`src/rtl/sp_ram_arb_pkg.sv`:
```
// Shared types and helpers for the single-port RAM arbiter.
package sp_ram_arb_pkg;

    typedef enum logic {
        OWN_INSTR = 1'b0,
        OWN_DATA  = 1'b1
    } owner_e;

    localparam int unsigned MEM_WORDS_DEFAULT = 256;

    // A byte address is in range when no bit above the word index is set.
    function automatic logic addr_in_range(input logic [31:0] addr, input int unsigned addr_w);
        logic [31:0] hi;
        hi = addr >> (addr_w + 2);
        return hi == '0;
    endfunction

endpackage

```
`src/rtl/sp_ram_arbiter_if.sv`:
```
// Fetch, LSU and RAM port bundle seen by the arbiter.
interface sp_ram_arbiter_if;
    logic        instr_req_i;
    logic        instr_gnt_o;
    logic        instr_rvalid_o;
    logic [31:0] instr_addr_i;
    logic [31:0] instr_rdata_o;
    logic        instr_err_o;

    logic        data_req_i;
    logic        data_gnt_o;
    logic        data_rvalid_o;
    logic [31:0] data_addr_i;
    logic        data_we_i;
    logic [3:0]  data_be_i;
    logic [31:0] data_wdata_i;
    logic [31:0] data_rdata_o;
    logic        data_err_o;

    logic        ram_req_o;
    logic        ram_gnt_i;
    logic        ram_rvalid_i;
    logic [31:0] ram_addr_o;
    logic        ram_we_o;
    logic [31:0] ram_wdata_o;
    logic [31:0] ram_rdata_i;

    // Arbiter side.
    modport slave (
        input  instr_req_i, instr_addr_i,
        output instr_gnt_o, instr_rvalid_o, instr_rdata_o, instr_err_o,
        input  data_req_i, data_addr_i, data_we_i, data_be_i, data_wdata_i,
        output data_gnt_o, data_rvalid_o, data_rdata_o, data_err_o,
        output ram_req_o, ram_addr_o, ram_we_o, ram_wdata_o,
        input  ram_gnt_i, ram_rvalid_i, ram_rdata_i
    );

    // Core and RAM side.
    modport master (
        output instr_req_i, instr_addr_i,
        input  instr_gnt_o, instr_rvalid_o, instr_rdata_o, instr_err_o,
        output data_req_i, data_addr_i, data_we_i, data_be_i, data_wdata_i,
        input  data_gnt_o, data_rvalid_o, data_rdata_o, data_err_o,
        input  ram_req_o, ram_addr_o, ram_we_o, ram_wdata_o,
        output ram_gnt_i, ram_rvalid_i, ram_rdata_i
    );
endinterface

```
`src/rtl/sp_ram_arbiter_rr_arb2.sv`:
```
// Two-input round-robin arbiter; bit 0 = fetch, bit 1 = LSU.
module rr_arb2
    import sp_ram_arb_pkg::*;
(
    input  logic       clk,
    input  logic       rst_n,
    input  logic [1:0] req,
    input  logic       advance,
    output logic [1:0] win
);

    owner_e prio_q, prio_d;

    // Pick the winner; on a grant the other master takes priority for the next conflict.
    always_comb begin
        win    = 2'b00;
        prio_d = prio_q;
        unique case (req)
            2'b01:   win = 2'b01;
            2'b10:   win = 2'b10;
            2'b11:   win = (prio_q == OWN_DATA) ? 2'b10 : 2'b01;
            default: win = 2'b00;
        endcase
        if (advance && win[1]) begin
            prio_d = OWN_INSTR;
        end else if (advance && win[0]) begin
            prio_d = OWN_DATA;
        end
    end

    // Priority register, data wins the first conflict after reset.
    always_ff @(posedge clk or negedge rst_n) begin
        if (!rst_n) begin
            prio_q <= OWN_DATA;
        end else begin
            prio_q <= prio_d;
        end
    end

endmodule

```
`src/rtl/sp_ram_arbiter.sv`:
```
// Fetch/LSU front end for the single-port RAM: arbitration, byte merge, registered response.
module sp_ram_arbiter
    import sp_ram_arb_pkg::*;
#(
    parameter int unsigned MEM_WORDS = MEM_WORDS_DEFAULT,
    parameter int unsigned ADDR_W    = $clog2(MEM_WORDS)
) (
    input logic               clk,
    input logic               rst_n,
    sp_ram_arbiter_if.slave   bus
);

    localparam logic [31:0] IDX_MASK = 32'((64'd1 << ADDR_W) - 64'd1);

    logic [1:0]  win;
    logic        win_data, win_any, win_in_range;
    logic        instr_in_range, data_in_range;
    logic [31:0] win_addr;
    logic        instr_gnt, data_gnt, any_gnt;
    logic [31:0] rsp_rdata;

    logic        pend_q, pend_oor_q;
    owner_e      owner_q;
    logic [31:0] instr_rdata_q, data_rdata_q;
    logic        instr_err_q, data_err_q;

    rr_arb2 u_rr_arb2 (
        .clk     (clk),
        .rst_n   (rst_n),
        .req     ({bus.data_req_i, bus.instr_req_i}),
        .advance (any_gnt),
        .win     (win)
    );

    // Grant, RAM request and read-modify-write data for the current winner.
    always_comb begin
        instr_in_range = addr_in_range(bus.instr_addr_i, ADDR_W);
        data_in_range  = addr_in_range(bus.data_addr_i, ADDR_W);
        win_data       = win[1];
        win_any        = |win;
        win_addr       = win_data ? bus.data_addr_i : bus.instr_addr_i;
        win_in_range   = win_data ? data_in_range : instr_in_range;

        // Out-of-range accesses never touch the RAM, so they need no RAM grant.
        instr_gnt = win[0] && (bus.ram_gnt_i || !instr_in_range);
        data_gnt  = win[1] && (bus.ram_gnt_i || !data_in_range);
        any_gnt   = instr_gnt || data_gnt;

        bus.instr_gnt_o = instr_gnt;
        bus.data_gnt_o  = data_gnt;
        bus.ram_req_o   = win_any && win_in_range;
        bus.ram_addr_o  = (win_addr >> 2) & IDX_MASK;
        bus.ram_we_o    = data_gnt && bus.data_we_i && data_in_range;

        for (int k = 0; k < 4; k++) begin
            bus.ram_wdata_o[8*k +: 8] = bus.data_be_i[k] ? bus.data_wdata_i[8*k +: 8]
                                                         : bus.ram_rdata_i[8*k +: 8];
        end

        // Only in-range reads return RAM data; writes and errors return zero.
        rsp_rdata = (win_in_range && !(win_data && bus.data_we_i)) ? bus.ram_rdata_i : '0;
    end

    // Capture the response at grant; it becomes visible with rvalid one cycle later.
    always_ff @(posedge clk or negedge rst_n) begin
        if (!rst_n) begin
            pend_q        <= 1'b0;
            pend_oor_q    <= 1'b0;
            owner_q       <= OWN_DATA;
            instr_rdata_q <= '0;
            instr_err_q   <= 1'b0;
            data_rdata_q  <= '0;
            data_err_q    <= 1'b0;
        end else begin
            pend_q <= any_gnt;
            if (any_gnt) begin
                pend_oor_q <= !win_in_range;
                owner_q    <= win_data ? OWN_DATA : OWN_INSTR;
            end
            if (instr_gnt) begin
                instr_rdata_q <= rsp_rdata;
                instr_err_q   <= !win_in_range;
            end
            if (data_gnt) begin
                data_rdata_q <= rsp_rdata;
                data_err_q   <= !win_in_range;
            end
        end
    end

    // Route the response to its owner only.
    always_comb begin
        bus.instr_rvalid_o = pend_q && (pend_oor_q || bus.ram_rvalid_i) && (owner_q == OWN_INSTR);
        bus.data_rvalid_o  = pend_q && (pend_oor_q || bus.ram_rvalid_i) && (owner_q == OWN_DATA);
        bus.instr_rdata_o  = instr_rdata_q;
        bus.instr_err_o    = instr_err_q;
        bus.data_rdata_o   = data_rdata_q;
        bus.data_err_o     = data_err_q;
    end

endmodule
```
`src/flat_wrapper.sv`:
```
// flat-port wrapper written by rule: the top's interface ports become plain ports
module sp_ram_arbiter_flat import sp_ram_arb_pkg::*;
#(
    parameter int unsigned MEM_WORDS = MEM_WORDS_DEFAULT,
    parameter int unsigned ADDR_W    = $clog2(MEM_WORDS)
)
  (clk, rst_n, bus_instr_req_i, bus_instr_addr_i, bus_instr_gnt_o, bus_instr_rvalid_o, bus_instr_rdata_o, bus_instr_err_o, bus_data_req_i, bus_data_addr_i, bus_data_we_i, bus_data_be_i, bus_data_wdata_i, bus_data_gnt_o, bus_data_rvalid_o, bus_data_rdata_o, bus_data_err_o, bus_ram_req_o, bus_ram_addr_o, bus_ram_we_o, bus_ram_wdata_o, bus_ram_gnt_i, bus_ram_rvalid_i, bus_ram_rdata_i);
  sp_ram_arbiter_if bus_i ();
  input logic clk;
  input logic rst_n;
  input wire logic [$bits(bus_i.instr_req_i)-1:0] bus_instr_req_i;
  input wire logic [$bits(bus_i.instr_addr_i)-1:0] bus_instr_addr_i;
  output wire logic [$bits(bus_i.instr_gnt_o)-1:0] bus_instr_gnt_o;
  output wire logic [$bits(bus_i.instr_rvalid_o)-1:0] bus_instr_rvalid_o;
  output wire logic [$bits(bus_i.instr_rdata_o)-1:0] bus_instr_rdata_o;
  output wire logic [$bits(bus_i.instr_err_o)-1:0] bus_instr_err_o;
  input wire logic [$bits(bus_i.data_req_i)-1:0] bus_data_req_i;
  input wire logic [$bits(bus_i.data_addr_i)-1:0] bus_data_addr_i;
  input wire logic [$bits(bus_i.data_we_i)-1:0] bus_data_we_i;
  input wire logic [$bits(bus_i.data_be_i)-1:0] bus_data_be_i;
  input wire logic [$bits(bus_i.data_wdata_i)-1:0] bus_data_wdata_i;
  output wire logic [$bits(bus_i.data_gnt_o)-1:0] bus_data_gnt_o;
  output wire logic [$bits(bus_i.data_rvalid_o)-1:0] bus_data_rvalid_o;
  output wire logic [$bits(bus_i.data_rdata_o)-1:0] bus_data_rdata_o;
  output wire logic [$bits(bus_i.data_err_o)-1:0] bus_data_err_o;
  output wire logic [$bits(bus_i.ram_req_o)-1:0] bus_ram_req_o;
  output wire logic [$bits(bus_i.ram_addr_o)-1:0] bus_ram_addr_o;
  output wire logic [$bits(bus_i.ram_we_o)-1:0] bus_ram_we_o;
  output wire logic [$bits(bus_i.ram_wdata_o)-1:0] bus_ram_wdata_o;
  input wire logic [$bits(bus_i.ram_gnt_i)-1:0] bus_ram_gnt_i;
  input wire logic [$bits(bus_i.ram_rvalid_i)-1:0] bus_ram_rvalid_i;
  input wire logic [$bits(bus_i.ram_rdata_i)-1:0] bus_ram_rdata_i;
  assign bus_i.instr_req_i = bus_instr_req_i;
  assign bus_i.instr_addr_i = bus_instr_addr_i;
  assign bus_instr_gnt_o = bus_i.instr_gnt_o;
  assign bus_instr_rvalid_o = bus_i.instr_rvalid_o;
  assign bus_instr_rdata_o = bus_i.instr_rdata_o;
  assign bus_instr_err_o = bus_i.instr_err_o;
  assign bus_i.data_req_i = bus_data_req_i;
  assign bus_i.data_addr_i = bus_data_addr_i;
  assign bus_i.data_we_i = bus_data_we_i;
  assign bus_i.data_be_i = bus_data_be_i;
  assign bus_i.data_wdata_i = bus_data_wdata_i;
  assign bus_data_gnt_o = bus_i.data_gnt_o;
  assign bus_data_rvalid_o = bus_i.data_rvalid_o;
  assign bus_data_rdata_o = bus_i.data_rdata_o;
  assign bus_data_err_o = bus_i.data_err_o;
  assign bus_ram_req_o = bus_i.ram_req_o;
  assign bus_ram_addr_o = bus_i.ram_addr_o;
  assign bus_ram_we_o = bus_i.ram_we_o;
  assign bus_ram_wdata_o = bus_i.ram_wdata_o;
  assign bus_i.ram_gnt_i = bus_ram_gnt_i;
  assign bus_i.ram_rvalid_i = bus_ram_rvalid_i;
  assign bus_i.ram_rdata_i = bus_ram_rdata_i;
  sp_ram_arbiter #(.MEM_WORDS(MEM_WORDS), .ADDR_W(ADDR_W)) u_core (.clk(clk), .rst_n(rst_n), .bus(bus_i));
endmodule
```
`config.mk`:
```
export PLATFORM = ihp-sg13g2
export DESIGN_NAME = sp_ram_arbiter_flat
export DESIGN_NICKNAME = d
export VERILOG_FILES = /design/src/rtl/sp_ram_arb_pkg.sv /design/src/rtl/sp_ram_arbiter_if.sv /design/src/rtl/sp_ram_arbiter_rr_arb2.sv /design/src/rtl/sp_ram_arbiter.sv /design/src/flat_wrapper.sv
export SDC_FILE = /design/constraint.sdc
export NUM_CORES = 1
export LEC_CHECK = 0
export BUFFER_PORTS_ARGS = -buffer_cell sg13g2_buf_2
export CAP_MARGIN = 20
export CORE_MARGIN = 20
export CORE_UTILIZATION = 41
export DETAILED_ROUTE_END_ITERATION = 7
export GPL_TIMING_DRIVEN = 0
export PLACE_DENSITY = 0.79
export SETUP_SLACK_MARGIN = 0.15
export SYNTH_ARGS = -nofsm -noshare
export SYNTH_HDL_FRONTEND = slang
export SYNTH_SLANG_ARGS = --single-unit
export TNS_END_PERCENT = 100
```
`constraint.sdc`:
```
create_clock -name clk -period 1.1 [get_ports clk]
set_clock_uncertainty 0.1 [all_clocks]
set_input_delay 0 -clock clk [delete_from_list [all_inputs] [get_ports clk]]
set_output_delay 0 -clock clk [all_outputs]
set_load 0.01 [all_outputs]
```
==> run summary, run 1 <==
Worst r2r src: u_core.u_rr_arb2.prio_q
Number of DRC markers in iteration 0: 295
Clock buffer depth: 2
Final instance area: 11720 sq um
First-pass GRT wire length: 36.53 mm
Synthesis-to-finish area growth: 68.12%
Synth top area share: 49.19%
Die X: 170.4 um
Status: finished, violations left
Final wirelength: 25.36 mm
FF+latch count, synth: 70
Type of element capturing the critical path: output pin
CP startpoint: u_core.u_rr_arb2.prio_q
Placer Congestion: 0.6143
R2r setup slk: -100 ps
Most frequent cell after synthesis: o21ai_1
Pins over their fanout limit: 1
# H-tree levels: 4
Failing checks: hold timing, fanout limit, setup timing
CTS tree: done
Residual DRC count: 0
Final Setup Violations: 67
Hold_sp: bus_instr_addr_i[22]
Setup CP Type: reg -> out
Crit-path max FO: 8
Row count: 33
Most common library cells after synthesis: o21ai_1 (74), dfrbpq_1 (70), buf_1 (47)
Initial antenna violation count: 0
Post-DP Area: 9656 sq um
Final core occ: 72.25%
Worst-Margin Slew: 268.8 ps
WP data required: 1000 ps
CTS buffer count: 17
Period utilization: 111.2%
Hold Path Class: in -> reg
DR WL/cell: 30.40 um
Metal3 Wirelength: 10.53 mm
Synth Cell Area: 6973 sq um
Critical path data arrival time: 1120 ps
Max-Cap Viols: 0
Post-DP HPWL: 19.41 mm
Compound-Gate Fraction of Synth Area: 15.31%
# IOs: 275
Core area: 16230 sq um
Ys Warns: 1
First-pass DRT Iterations: 5
Via/cell ratio: 5.607
Max_slew headroom: 89.28%
Antenna viol nets, final: 0
Final Hold Fails: 3
Sequential fraction of the synthesis area: 49.19%
Post-synthesis mux area share: 10.41%
Die H: 170.4 um
Predominant post-synthesis flop cell: dfrbpq_1
RSZ-0062 raised after global routing: yes
Main combinational cell family by area after synthesis: compound AO/OA/AOI/OAI gates
Post-synthesis xor/xnor area fraction: 0%
Global route overflow: 0
Yosys cell types: 27
# diodes: 0
Hold slack: -6.083 ps
WL Metal2: 14.07 mm
PwrDens: 542.0 nW/um^2
Layout cell share with drive strength beyond 1: 40.05%
DIE AREA: 29040 sq um
CTS root buf: buf_4
P_leak: 393.1 nW
Vias in the first global route: 4755
Simple-gate share of the synthesized area: 13.95%
Fin nets: 965
Mapped Cells: 416
Peak VDD IR: 9.300 mV
GRT Total Usage: 11.44%
IO Port Bufs: 242
Synth area leader: dfrbpq_1
Top cells by area, synth: dfrbpq_1 (49%), mux2_1 (10%), o21ai_1 (9.6%), nand4_1 (5.3%), a22oi_1 (5.0%)
Fin crit period: 1223 ps
Later-pin clock latency in the skew report: 330 ps
Initial Util: 42.97%
CP startpoint kind: register
WL Metal4: 722 um
Fmax: 817.5 MHz
Syn_area_per_cell: 16.76 sq um
Tap Cells: 0
PnR worst setup slack: -123.2 ps
Largest net degree at the start of global routing: 17
Vias: 4676
CTS clock-pin slew for the worst setup and hold paths: 30 ps
Max Slew Vio Count: 0
Clk sinks: 70
-- what timing repair did --
action                                  in CTS  in global routing
endpoints found under the setup margin      78                 82
hold endpoints to repair                    70                  0
pin swaps                                   89                 18
setup buffers                               33                 14
gates resized for setup                     67                 20
hold buffers                                40                  0
-- power breakdown --
part	internal (W)	switching, W
clock network	0.00112	0.000754
logic	0.000574	0.000435
registers	0.00346	0.0000112
total	0.00515	0.00120
-- layout make-up --
class,count,area [sq um]
multi-input combinational,249,2798
sequential,70,3431
fill,735,4503
tie,24,174.2
timing repair buffer,368,3945
clock inverter,10,54.43
buffer,57,713.1
clock buffer,17,391.9
inverter,39,215.9
-- worst paths after layout --
check | end | depth (start not counted)
worst max-delay path | bus_ram_addr_o[2] | 6
worst min-delay path | u_core.bus.instr_rdata_o[25] | 6
worst max register to register | u_core.bus.data_rdata_o[9] | 8
worst min register to register | u_core.bus.instr_rdata_o[11] | 2
max in group asynchronous | u_core.bus.instr_rdata_o[23] | 5
min in group asynchronous | u_core.bus.data_rdata_o[12] | 3
-- kinds of logic (layout without fill, tap and decap cells) --
group                  count (synthesis)  in the layout
AOI/OAI and AO/OA                    110            110
and+or+nand+nor                       99             99
buffers and inverters                 96            491
DFF                                   70             70
muxes                                 40             40
other                                  1             24
-- cells in the final DEF (no fill, tap or decap), types with 2 or more instances in the layout --
cell type,count
buf_2,267
buf_1,83
o21ai_1,74
dfrbpq_1,69
inv_1,47
mux2_1,40
dlygate4sd3_1,40
nand2_1,35
nand4_1,34
buf_8,34
a22oi_1,32
tielo,24
buf_16,10
buf_4,8
nor4_2,6
nor2_1,5
nor4_1,5
nand3_1,3
inv_2,2
and4_1,2
a21o_1,2
-- through the flow --
| stage | power (W) | TNS (ps) | hold WS, ps | setup WS [ps] | std cells |
|---|---|---|---|---|---|
| after global routing | 0.006535 | -10230 | 2.940 | -220.4 | 834 |
| after floorplan | 0.003798 | 0 | -22.20 | 126.4 | 439 |
| after global placement | 0.004157 | -11600 | 88.16 | -126.6 | 681 |
| after CTS | 0.006282 | -3056 | -53.54 | -113.9 | 820 |
| final | 0.006354 | -4756 | -6.083 | -123.2 | 834 |
| after detailed placement | 0.004205 | -28160 | 91.42 | -548.6 | 720 |
-- critical path, stage by stage (launching register included) --
cell and delay [ps]:
dfrbpq_2 200, and2_2 100, nor2_2 60, buf_2 100
buf_8 90, mux2_1 160, buf_2 90
-- layer usage --
metal / up-vias / GRT usage (%) / part of all wire (%)
Metal5: - / 0 / 0.10
Metal4: 5 / 0 / 2.8
Metal3: 149 / 16.87 / 42
Metal2: 2206 / 30.55 / 56
Metal1: 2316 / - / -
-- state kept, by name (all words and copies together), names as in the netlist --
name / count
u_core.owner_q: 1
u_core.bus.instr_rdata_o: 32
u_core.pend_oor_q: 1
u_core.bus.data_rdata_o: 32
u_core.u_rr_arb2.prio_q: 1
u_core.bus.instr_err_o: 1
u_core.pend_q: 1
u_core.bus.data_err_o: 1
Power figures use the tool's default switching activity.
==> inputs of run 2 (changes only) <==
--- a/config.mk
+++ b/config.mk
@@ -7,11 +7,14 @@
 export LEC_CHECK = 0
 export BUFFER_PORTS_ARGS = -buffer_cell sg13g2_buf_2
 export CAP_MARGIN = 20
+export CELL_PAD_IN_SITES_DETAIL_PLACEMENT = 0
+export CELL_PAD_IN_SITES_GLOBAL_PLACEMENT = 1
 export CORE_MARGIN = 20
-export CORE_UTILIZATION = 41
+export CORE_UTILIZATION = 30
+export CTS_BUF_LIST = sg13g2_buf_4 sg13g2_buf_8
 export DETAILED_ROUTE_END_ITERATION = 7
 export GPL_TIMING_DRIVEN = 0
-export PLACE_DENSITY = 0.79
+export PLACE_DENSITY_LB_ADDON = 0.1
 export SETUP_SLACK_MARGIN = 0.15
 export SYNTH_ARGS = -nofsm -noshare
 export SYNTH_HDL_FRONTEND = slang
==> run summary, run 2 (same netlist as run 1, synthesis figures left out) <==
Status: finished, violations left
Failing checks: hold timing, fanout limit, setup timing
# fillers: 1283 (+75%)
Critical-path top delay cell: dfrbpq_2
CTS buffer count: 17 (unchanged)
CP startpoint: u_core.u_rr_arb2.prio_q
First-pass DRT Iterations: 4 (-1)
Commonest non-fill, non-tap cell in the layout: buf_2
Hold Path Class: in -> reg
Initial antenna violation count: 0 (unchanged)
Later-pin clock latency in the skew report: 220 ps (-110 ps)
Worst-Margin Slew: 249.5 ps (-19.24 ps)
Max-Cap Viols: 0 (unchanged)
WL Metal2: 14.23 mm (+1.1%)
WL Metal4: 180 um (-75%)
Core area: 22430 sq um (+38%)
Via/cell ratio: 5.245 (-6.5%)
Max_slew headroom: 90.05% (+0.77 points)
Fin crit period: 1129 ps (-94.45 ps)
Most frequent cells in the layout: buf_2 (258), o21ai_1 (74), dfrbpq_1 (69), buf_1 (65)
Period utilization: 102.6% (-8.6 points)
Cell count along the critical path: 9 (+3)
Pins over their fanout limit: 1 (unchanged)
Sum of negative setup slack: -216.3 ps (+4540 ps)
Synthesis-to-finish area growth: 74.06%
Hold slack: -9.350 ps (-3.268 ps)
CTS clock-pin slew for the worst setup and hold paths: 30 ps (about the same)
PwrDens: 530.9 nW/um^2 (-2.0%)
Fmax: 885.9 MHz (+8.4%)
Post-DP HPWL: 20.25 mm (+4.3%)
Number of DRC markers in iteration 0: 185 (-37%)
# diodes: 0 (unchanged)
Largest net degree at the start of global routing: 17 (unchanged)
Multi-input logic area: 2858 sq um (+2.1%)
Initial Util: 31.08% (-12 points)
P_leak: 751.0 nW (+91%)
Final instance area: 12140 sq um (+3.5%)
RR Endpoint: u_core.bus.instr_rdata_o[16]
Vias in the first global route: 4765 (+0.21%)
Final core occ: 54.11% (-18 points)
Fin nets: 956 (-0.93%)
Type of element capturing the critical path: register
Global route overflow: 0 (unchanged)
CP startpoint kind: register
CP delay by family, top: buffers and inverters
Final Setup Violations: 22 (-67%)
Setup CP Type: reg -> reg
WP data required: 1090 ps (+90 ps)
Placer Congestion: 0.6288 (+2.4%)
Delay of the slowest cell on the worst path: 200 ps (about the same)
PnR worst setup slack: -28.76 ps (+94.45 ps)
Clk sinks: 70 (unchanged)
Critical Path End: u_core.bus.instr_rdata_o[16]
GRT Total Usage: 9.146% (-2.3 points)
DIE AREA: 37040 sq um (+28%)
CP cell instances: buf_1, nor2b_2, nor3_2, buf_2, buf_2, buf_8, buf_1, nand4_1, o21ai_1
Final wirelength: 25.88 mm (+2.1%)
Post-DP Area: 9656 sq um (unchanged)
Vias: 4327 (-7.5%)
Residual DRC count: 0 (unchanged)
Row count: 39 (+18%)
# H-tree levels: 4 (unchanged)
RSZ-0062 raised after global routing: yes
Crit-path max FO: 4 (-4)
Critical path data arrival time: 1120 ps (about the same)
First-pass GRT wire length: 37.07 mm (+1.5%)
CTS tree: done
Tap Cells: 0 (unchanged)
Die X: 192.5 um (+13%)
# IOs: 275 (unchanged)
R2r setup slk: -30 ps (+70 ps)
Layout cell share with drive strength beyond 1: 42.55% (+2.5 points)
DR WL/cell: 31.37 um (+3.2%)
Metal3 Wirelength: 11.47 mm (+8.9%)
Max Slew Vio Count: 0 (unchanged)
DP Worst Slack: -516.2 ps (+32.35 ps)
Worst path buffer plus inverter count: 5 (+2)
Worst r2r src: u_core.u_rr_arb2.prio_q
Final Hold Fails: 1 (-2)
CTS root buf: buf_8
Clock buffer depth: 2 (unchanged)
Reg2reg path depth: 9 (+1)
Die H: 192.5 um (+13%)
Peak VDD IR: 17.49 mV (+88%)
Antenna viol nets, final: 0 (unchanged)
IO Port Bufs: 242 (unchanged)
Register Area: 3431 sq um (unchanged)
[run 2: changes by cell type in the layout (fill, tap and decap cells not counted), moves of 3 or more]
| cell | before | now |
|---|---|---|
| buf_1 | 83 | 65 |
| buf_8 | 34 | 48 |
| buf_16 | 10 | 16 |
| nor4_2 | 6 | 11 |
| buf_2 | 267 | 258 |
| nor4_1 | 5 | 0 |
| dlygate4sd3_1 | 40 | 37 |
[run 2: worst min-delay path by stage]
stage	startpoint	endpoint	slack [ps]	depth (start not counted)
final	bus_data_addr_i[24]	u_core.u_rr_arb2.prio_q	-9	5
after global routing	bus_data_addr_i[24]	u_core.u_rr_arb2.prio_q	2	5
after CTS	bus_ram_gnt_i	u_core.pend_q	-90	3
after detailed placement	bus_ram_rdata_i[3]	u_core.bus.instr_rdata_o[3]	90	3
after global placement	bus_ram_rdata_i[21]	u_core.bus.instr_rdata_o[21]	90	3
after floorplan	bus_data_we_i	bus_ram_we_o	-20	1
[run 2: cell type report]
cell class                 count  area share [%]
clock inverter                10          0.4485
tie                           24           1.435
timing repair buffer         359           34.71
clock buffer                  17           3.304
multi-input combinational    249           23.55
buffer                        57           6.518
inverter                      39           1.764
sequential                    70           28.27
[run 2: timing repair]
action                     4_1_cts  5_1_grt
pin swaps                       62       50
setup endpoints to repair      102       89
hold buffers                    33        4
resized for setup               90       40
setup buffers                   37        4
hold endpoints to repair        67        3
gates cloned                     0        0
[run 2: report_power, final]
part           switching (W)  internal [W]
logic               0.000433      0.000613
clock network       0.000776       0.00115
registers         0.00000891       0.00346
total                0.00122       0.00523
[run 2: worst register-to-register path, delay by kind of cell (launching register included)]
family / cells / stage delay (ps)
AOI/OAI and AO/OA: 1 / 70
buffers and inverters: 5 / 420
DFF: 1 / 200
and+or+nand+nor: 3 / 220
[run 2: layer usage]
layer	vias up	global-route usage (%)	part of all wire (%)
Metal1	2305	-	-
Metal2	1977	22.87	55
Metal3	45	14.62	44
Metal4	0	0	0.70
Metal5	-	0	0
[run 2: per-stage QoR]
step                      total power [W]  instances
final                            0.006444        825
after global routing             0.006658        825
after CTS                        0.006416        817
after detailed placement         0.004217        720
after global placement           0.004176        681
after floorplan                  0.003798        439
==> inputs of run 3 (changes only) <==
--- a/config.mk
+++ b/config.mk
@@ -15,6 +15,7 @@
 export DETAILED_ROUTE_END_ITERATION = 7
 export GPL_TIMING_DRIVEN = 0
 export PLACE_DENSITY_LB_ADDON = 0.1
+export REMOVE_ABC_BUFFERS = 1
 export SETUP_SLACK_MARGIN = 0.15
 export SYNTH_ARGS = -nofsm -noshare
 export SYNTH_HDL_FRONTEND = slang
==> run summary, run 3 (same netlist as run 1, synthesis figures left out) <==
Metal3 Wirelength: 11.96 mm (+4.2%)
Final core occ: 50.22% (-3.9 points)
First-pass DRT Iterations: 4 (unchanged)
# fillers: 1339 (+4.4%)
Number of DRC markers in iteration 0: 154 (-17%)
Hold Path Class: in -> reg
Crit-path max FO: 4 (unchanged)
Via/cell ratio: 5.545 (+5.7%)
Initial Util: 31.08% (unchanged)
Placed Instances: 683 (-5.1%)
# IOs: 275 (unchanged)
Max Slew Vio Count: 0 (unchanged)
Post-DP HPWL: 21.00 mm (+3.7%)
First-pass GRT wire length: 37.42 mm (+0.93%)
CTS root buf: buf_8
Delay of the slowest cell on the worst path: 200 ps (about the same)
Vias in the first global route: 4639 (-2.6%)
Most frequent cells in the layout: buf_2 (260), o21ai_1 (74), dfrbpq_1 (69), inv_1 (48), mux2_1 (40)
WL Metal4: 449 um (+150%)
Final total power: 0.006362 W (-1.3%)
RSZ-0062 raised after global routing: yes
WP data required: 1090 ps (about the same)
Max-Cap Viols: 0 (unchanged)
Global route overflow: 0 (unchanged)
Peak VDD IR: 12.70 mV (-27%)
Fmax: 902.4 MHz (+1.9%)
DIE AREA: 37040 sq um (unchanged)
Antenna viol nets, final: 0 (unchanged)
Sum of negative setup slack: -15.51 ps (+200.8 ps)
Synthesis-to-finish area growth: 61.57%
Pins over their fanout limit: 1 (unchanged)
Final Hold Fails: 0 (-1)
GRT Total Usage: 9.370% (+0.22 points)
Tap Cells: 0 (unchanged)
Core area: 22430 sq um (unchanged)
Failing checks: fanout limit, setup timing
Max_slew headroom: 89.47% (-0.58 points)
Vias: 4314 (-0.30%)
Final instance area: 11270 sq um (-7.2%)
CTS tree: done
Worst-Margin Slew: 264.0 ps (+14.47 ps)
Layout cell share with drive strength beyond 1: 42.54% (about the same)
Clock buffer depth: 2 (unchanged)
Final Setup Violations: 2 (-91%)
Status: finished, violations left
# H-tree levels: 4 (unchanged)
Post-DP Area: 9215 sq um (-4.6%)
Placer Congestion: 0.6323 (+0.56%)
CTS clock-pin slew for the worst setup and hold paths: 30 ps (about the same)
CP startpoint kind: register
Final Non-Filler Cells: 778 (-5.7%)
Row count: 39 (unchanged)
Period utilization: 100.7% (-1.9 points)
Clk sinks: 70 (unchanged)
WL Metal2: 14.45 mm (+1.6%)
Later-pin clock latency in the skew report: 220 ps (about the same)
Final wirelength: 26.87 mm (+3.8%)
CP cell instances: buf_1, nor2b_2, nor3_2, buf_8, buf_8, nand4_1, o21ai_1
Initial antenna violation count: 0 (unchanged)
Fin nets: 909 (-4.9%)
PnR worst setup slack: -8.210 ps (+20.55 ps)
Die X: 192.5 um (unchanged)
PwrDens: 564.7 nW/um^2 (+6.4%)
Die H: 192.5 um (unchanged)
# diodes: 0 (unchanged)
Largest net degree at the start of global routing: 17 (unchanged)
DR WL/cell: 34.54 um (+10%)
CTS buffer count: 17 (unchanged)
Critical path data arrival time: 1100 ps (-20 ps)
Setup CP Type: reg -> reg
Critical-path top delay cell: dfrbpq_2
CP most frequent cell: buf_8
Residual DRC count: 0 (unchanged)
IO Port Bufs: 246 (+1.7%)
Commonest non-fill, non-tap cell in the layout: buf_2
Type of element capturing the critical path: register
Fin crit period: 1108 ps (-20.55 ps)
P_leak: 784.1 nW (+4.4%)
==> run 3: cell types whose count changed in the layout (fill, tap and decap cells not counted), sizes merged <==
cell | before | now
buf | 396 | 350
dlygate4sd3 | 37 | 36
==> run 3: power by group <==
group          switching (W)  internal (W)
combinational       0.000429      0.000551
sequential        0.00000990       0.00346
clock               0.000759       0.00115
==> run 3: worst paths after layout <==
kind / startpoint / endpoint / slack (ps) / cells past startpoint
max in group asynchronous: rst_n / u_core.bus.data_rdata_o[28] / 270 / 4
setup reg to reg: u_core.u_rr_arb2.prio_q / u_core.bus.instr_rdata_o[14] / -8 / 7
hold / removal: bus_data_addr_i[24] / u_core.u_rr_arb2.prio_q / 10 / 5
min in group asynchronous: rst_n / u_core.bus.instr_rdata_o[12] / 40 / 2
setup / recovery: u_core.u_rr_arb2.prio_q / u_core.bus.instr_rdata_o[14] / -8 / 7
hold reg to reg: u_core.bus.instr_err_o / u_core.bus.instr_err_o / 190 / 2
==> run 3: final cells by class <==
cell class | count | area [sq um] | area share (%)
Clock buffer | 17 | 401.0 | 3.559
Clock inverter | 10 | 54.43 | 0.4832
Inverter | 39 | 214.1 | 1.900
Multi-Input combinational cell | 249 | 2849 | 25.29
Sequential cell | 70 | 3431 | 30.46
Tie cell | 24 | 174.2 | 1.546
Timing Repair Buffer | 369 | 4142 | 36.77
==> run 3: routing by layer <==
layer	vias to the layer above	GRT usage, %	share of wire [%]
Metal4	2	0.4012	1.7
Metal1	2209	-	-
Metal2	2037	23.04	54
Metal3	66	14.97	44
Metal5	-	0	0.052
==> run 3: metrics by stage <==
step | setup slack (ps) | hold slack (ps)
detailed placement | -614.7 | 89.83
CTS | 2.604 | -70.60
global placement | -2013 | 83.45
floorplan | -651.5 | -22.20
finish | -8.210 | 14.15
global route | -51.63 | 17.73
==> run 3: critical path, delay by kind of cell, from the launching register on <==
kind                   cells  cell delay (ps)
AND/OR/NAND/NOR            3              310
buffers and inverters      3              290
flip-flops                 1              200
AO/OA/AOI/OAI              1               70
==> run 3: what timing repair did <==
action	4_1_cts	5_1_grt
setup buffers	17	15
setup endpoints to repair	82	78
endpoints found under the hold margin	68	1
hold buffers	35	1
gates resized for setup	90	28
gates cloned	0	0
pin swaps	51	15
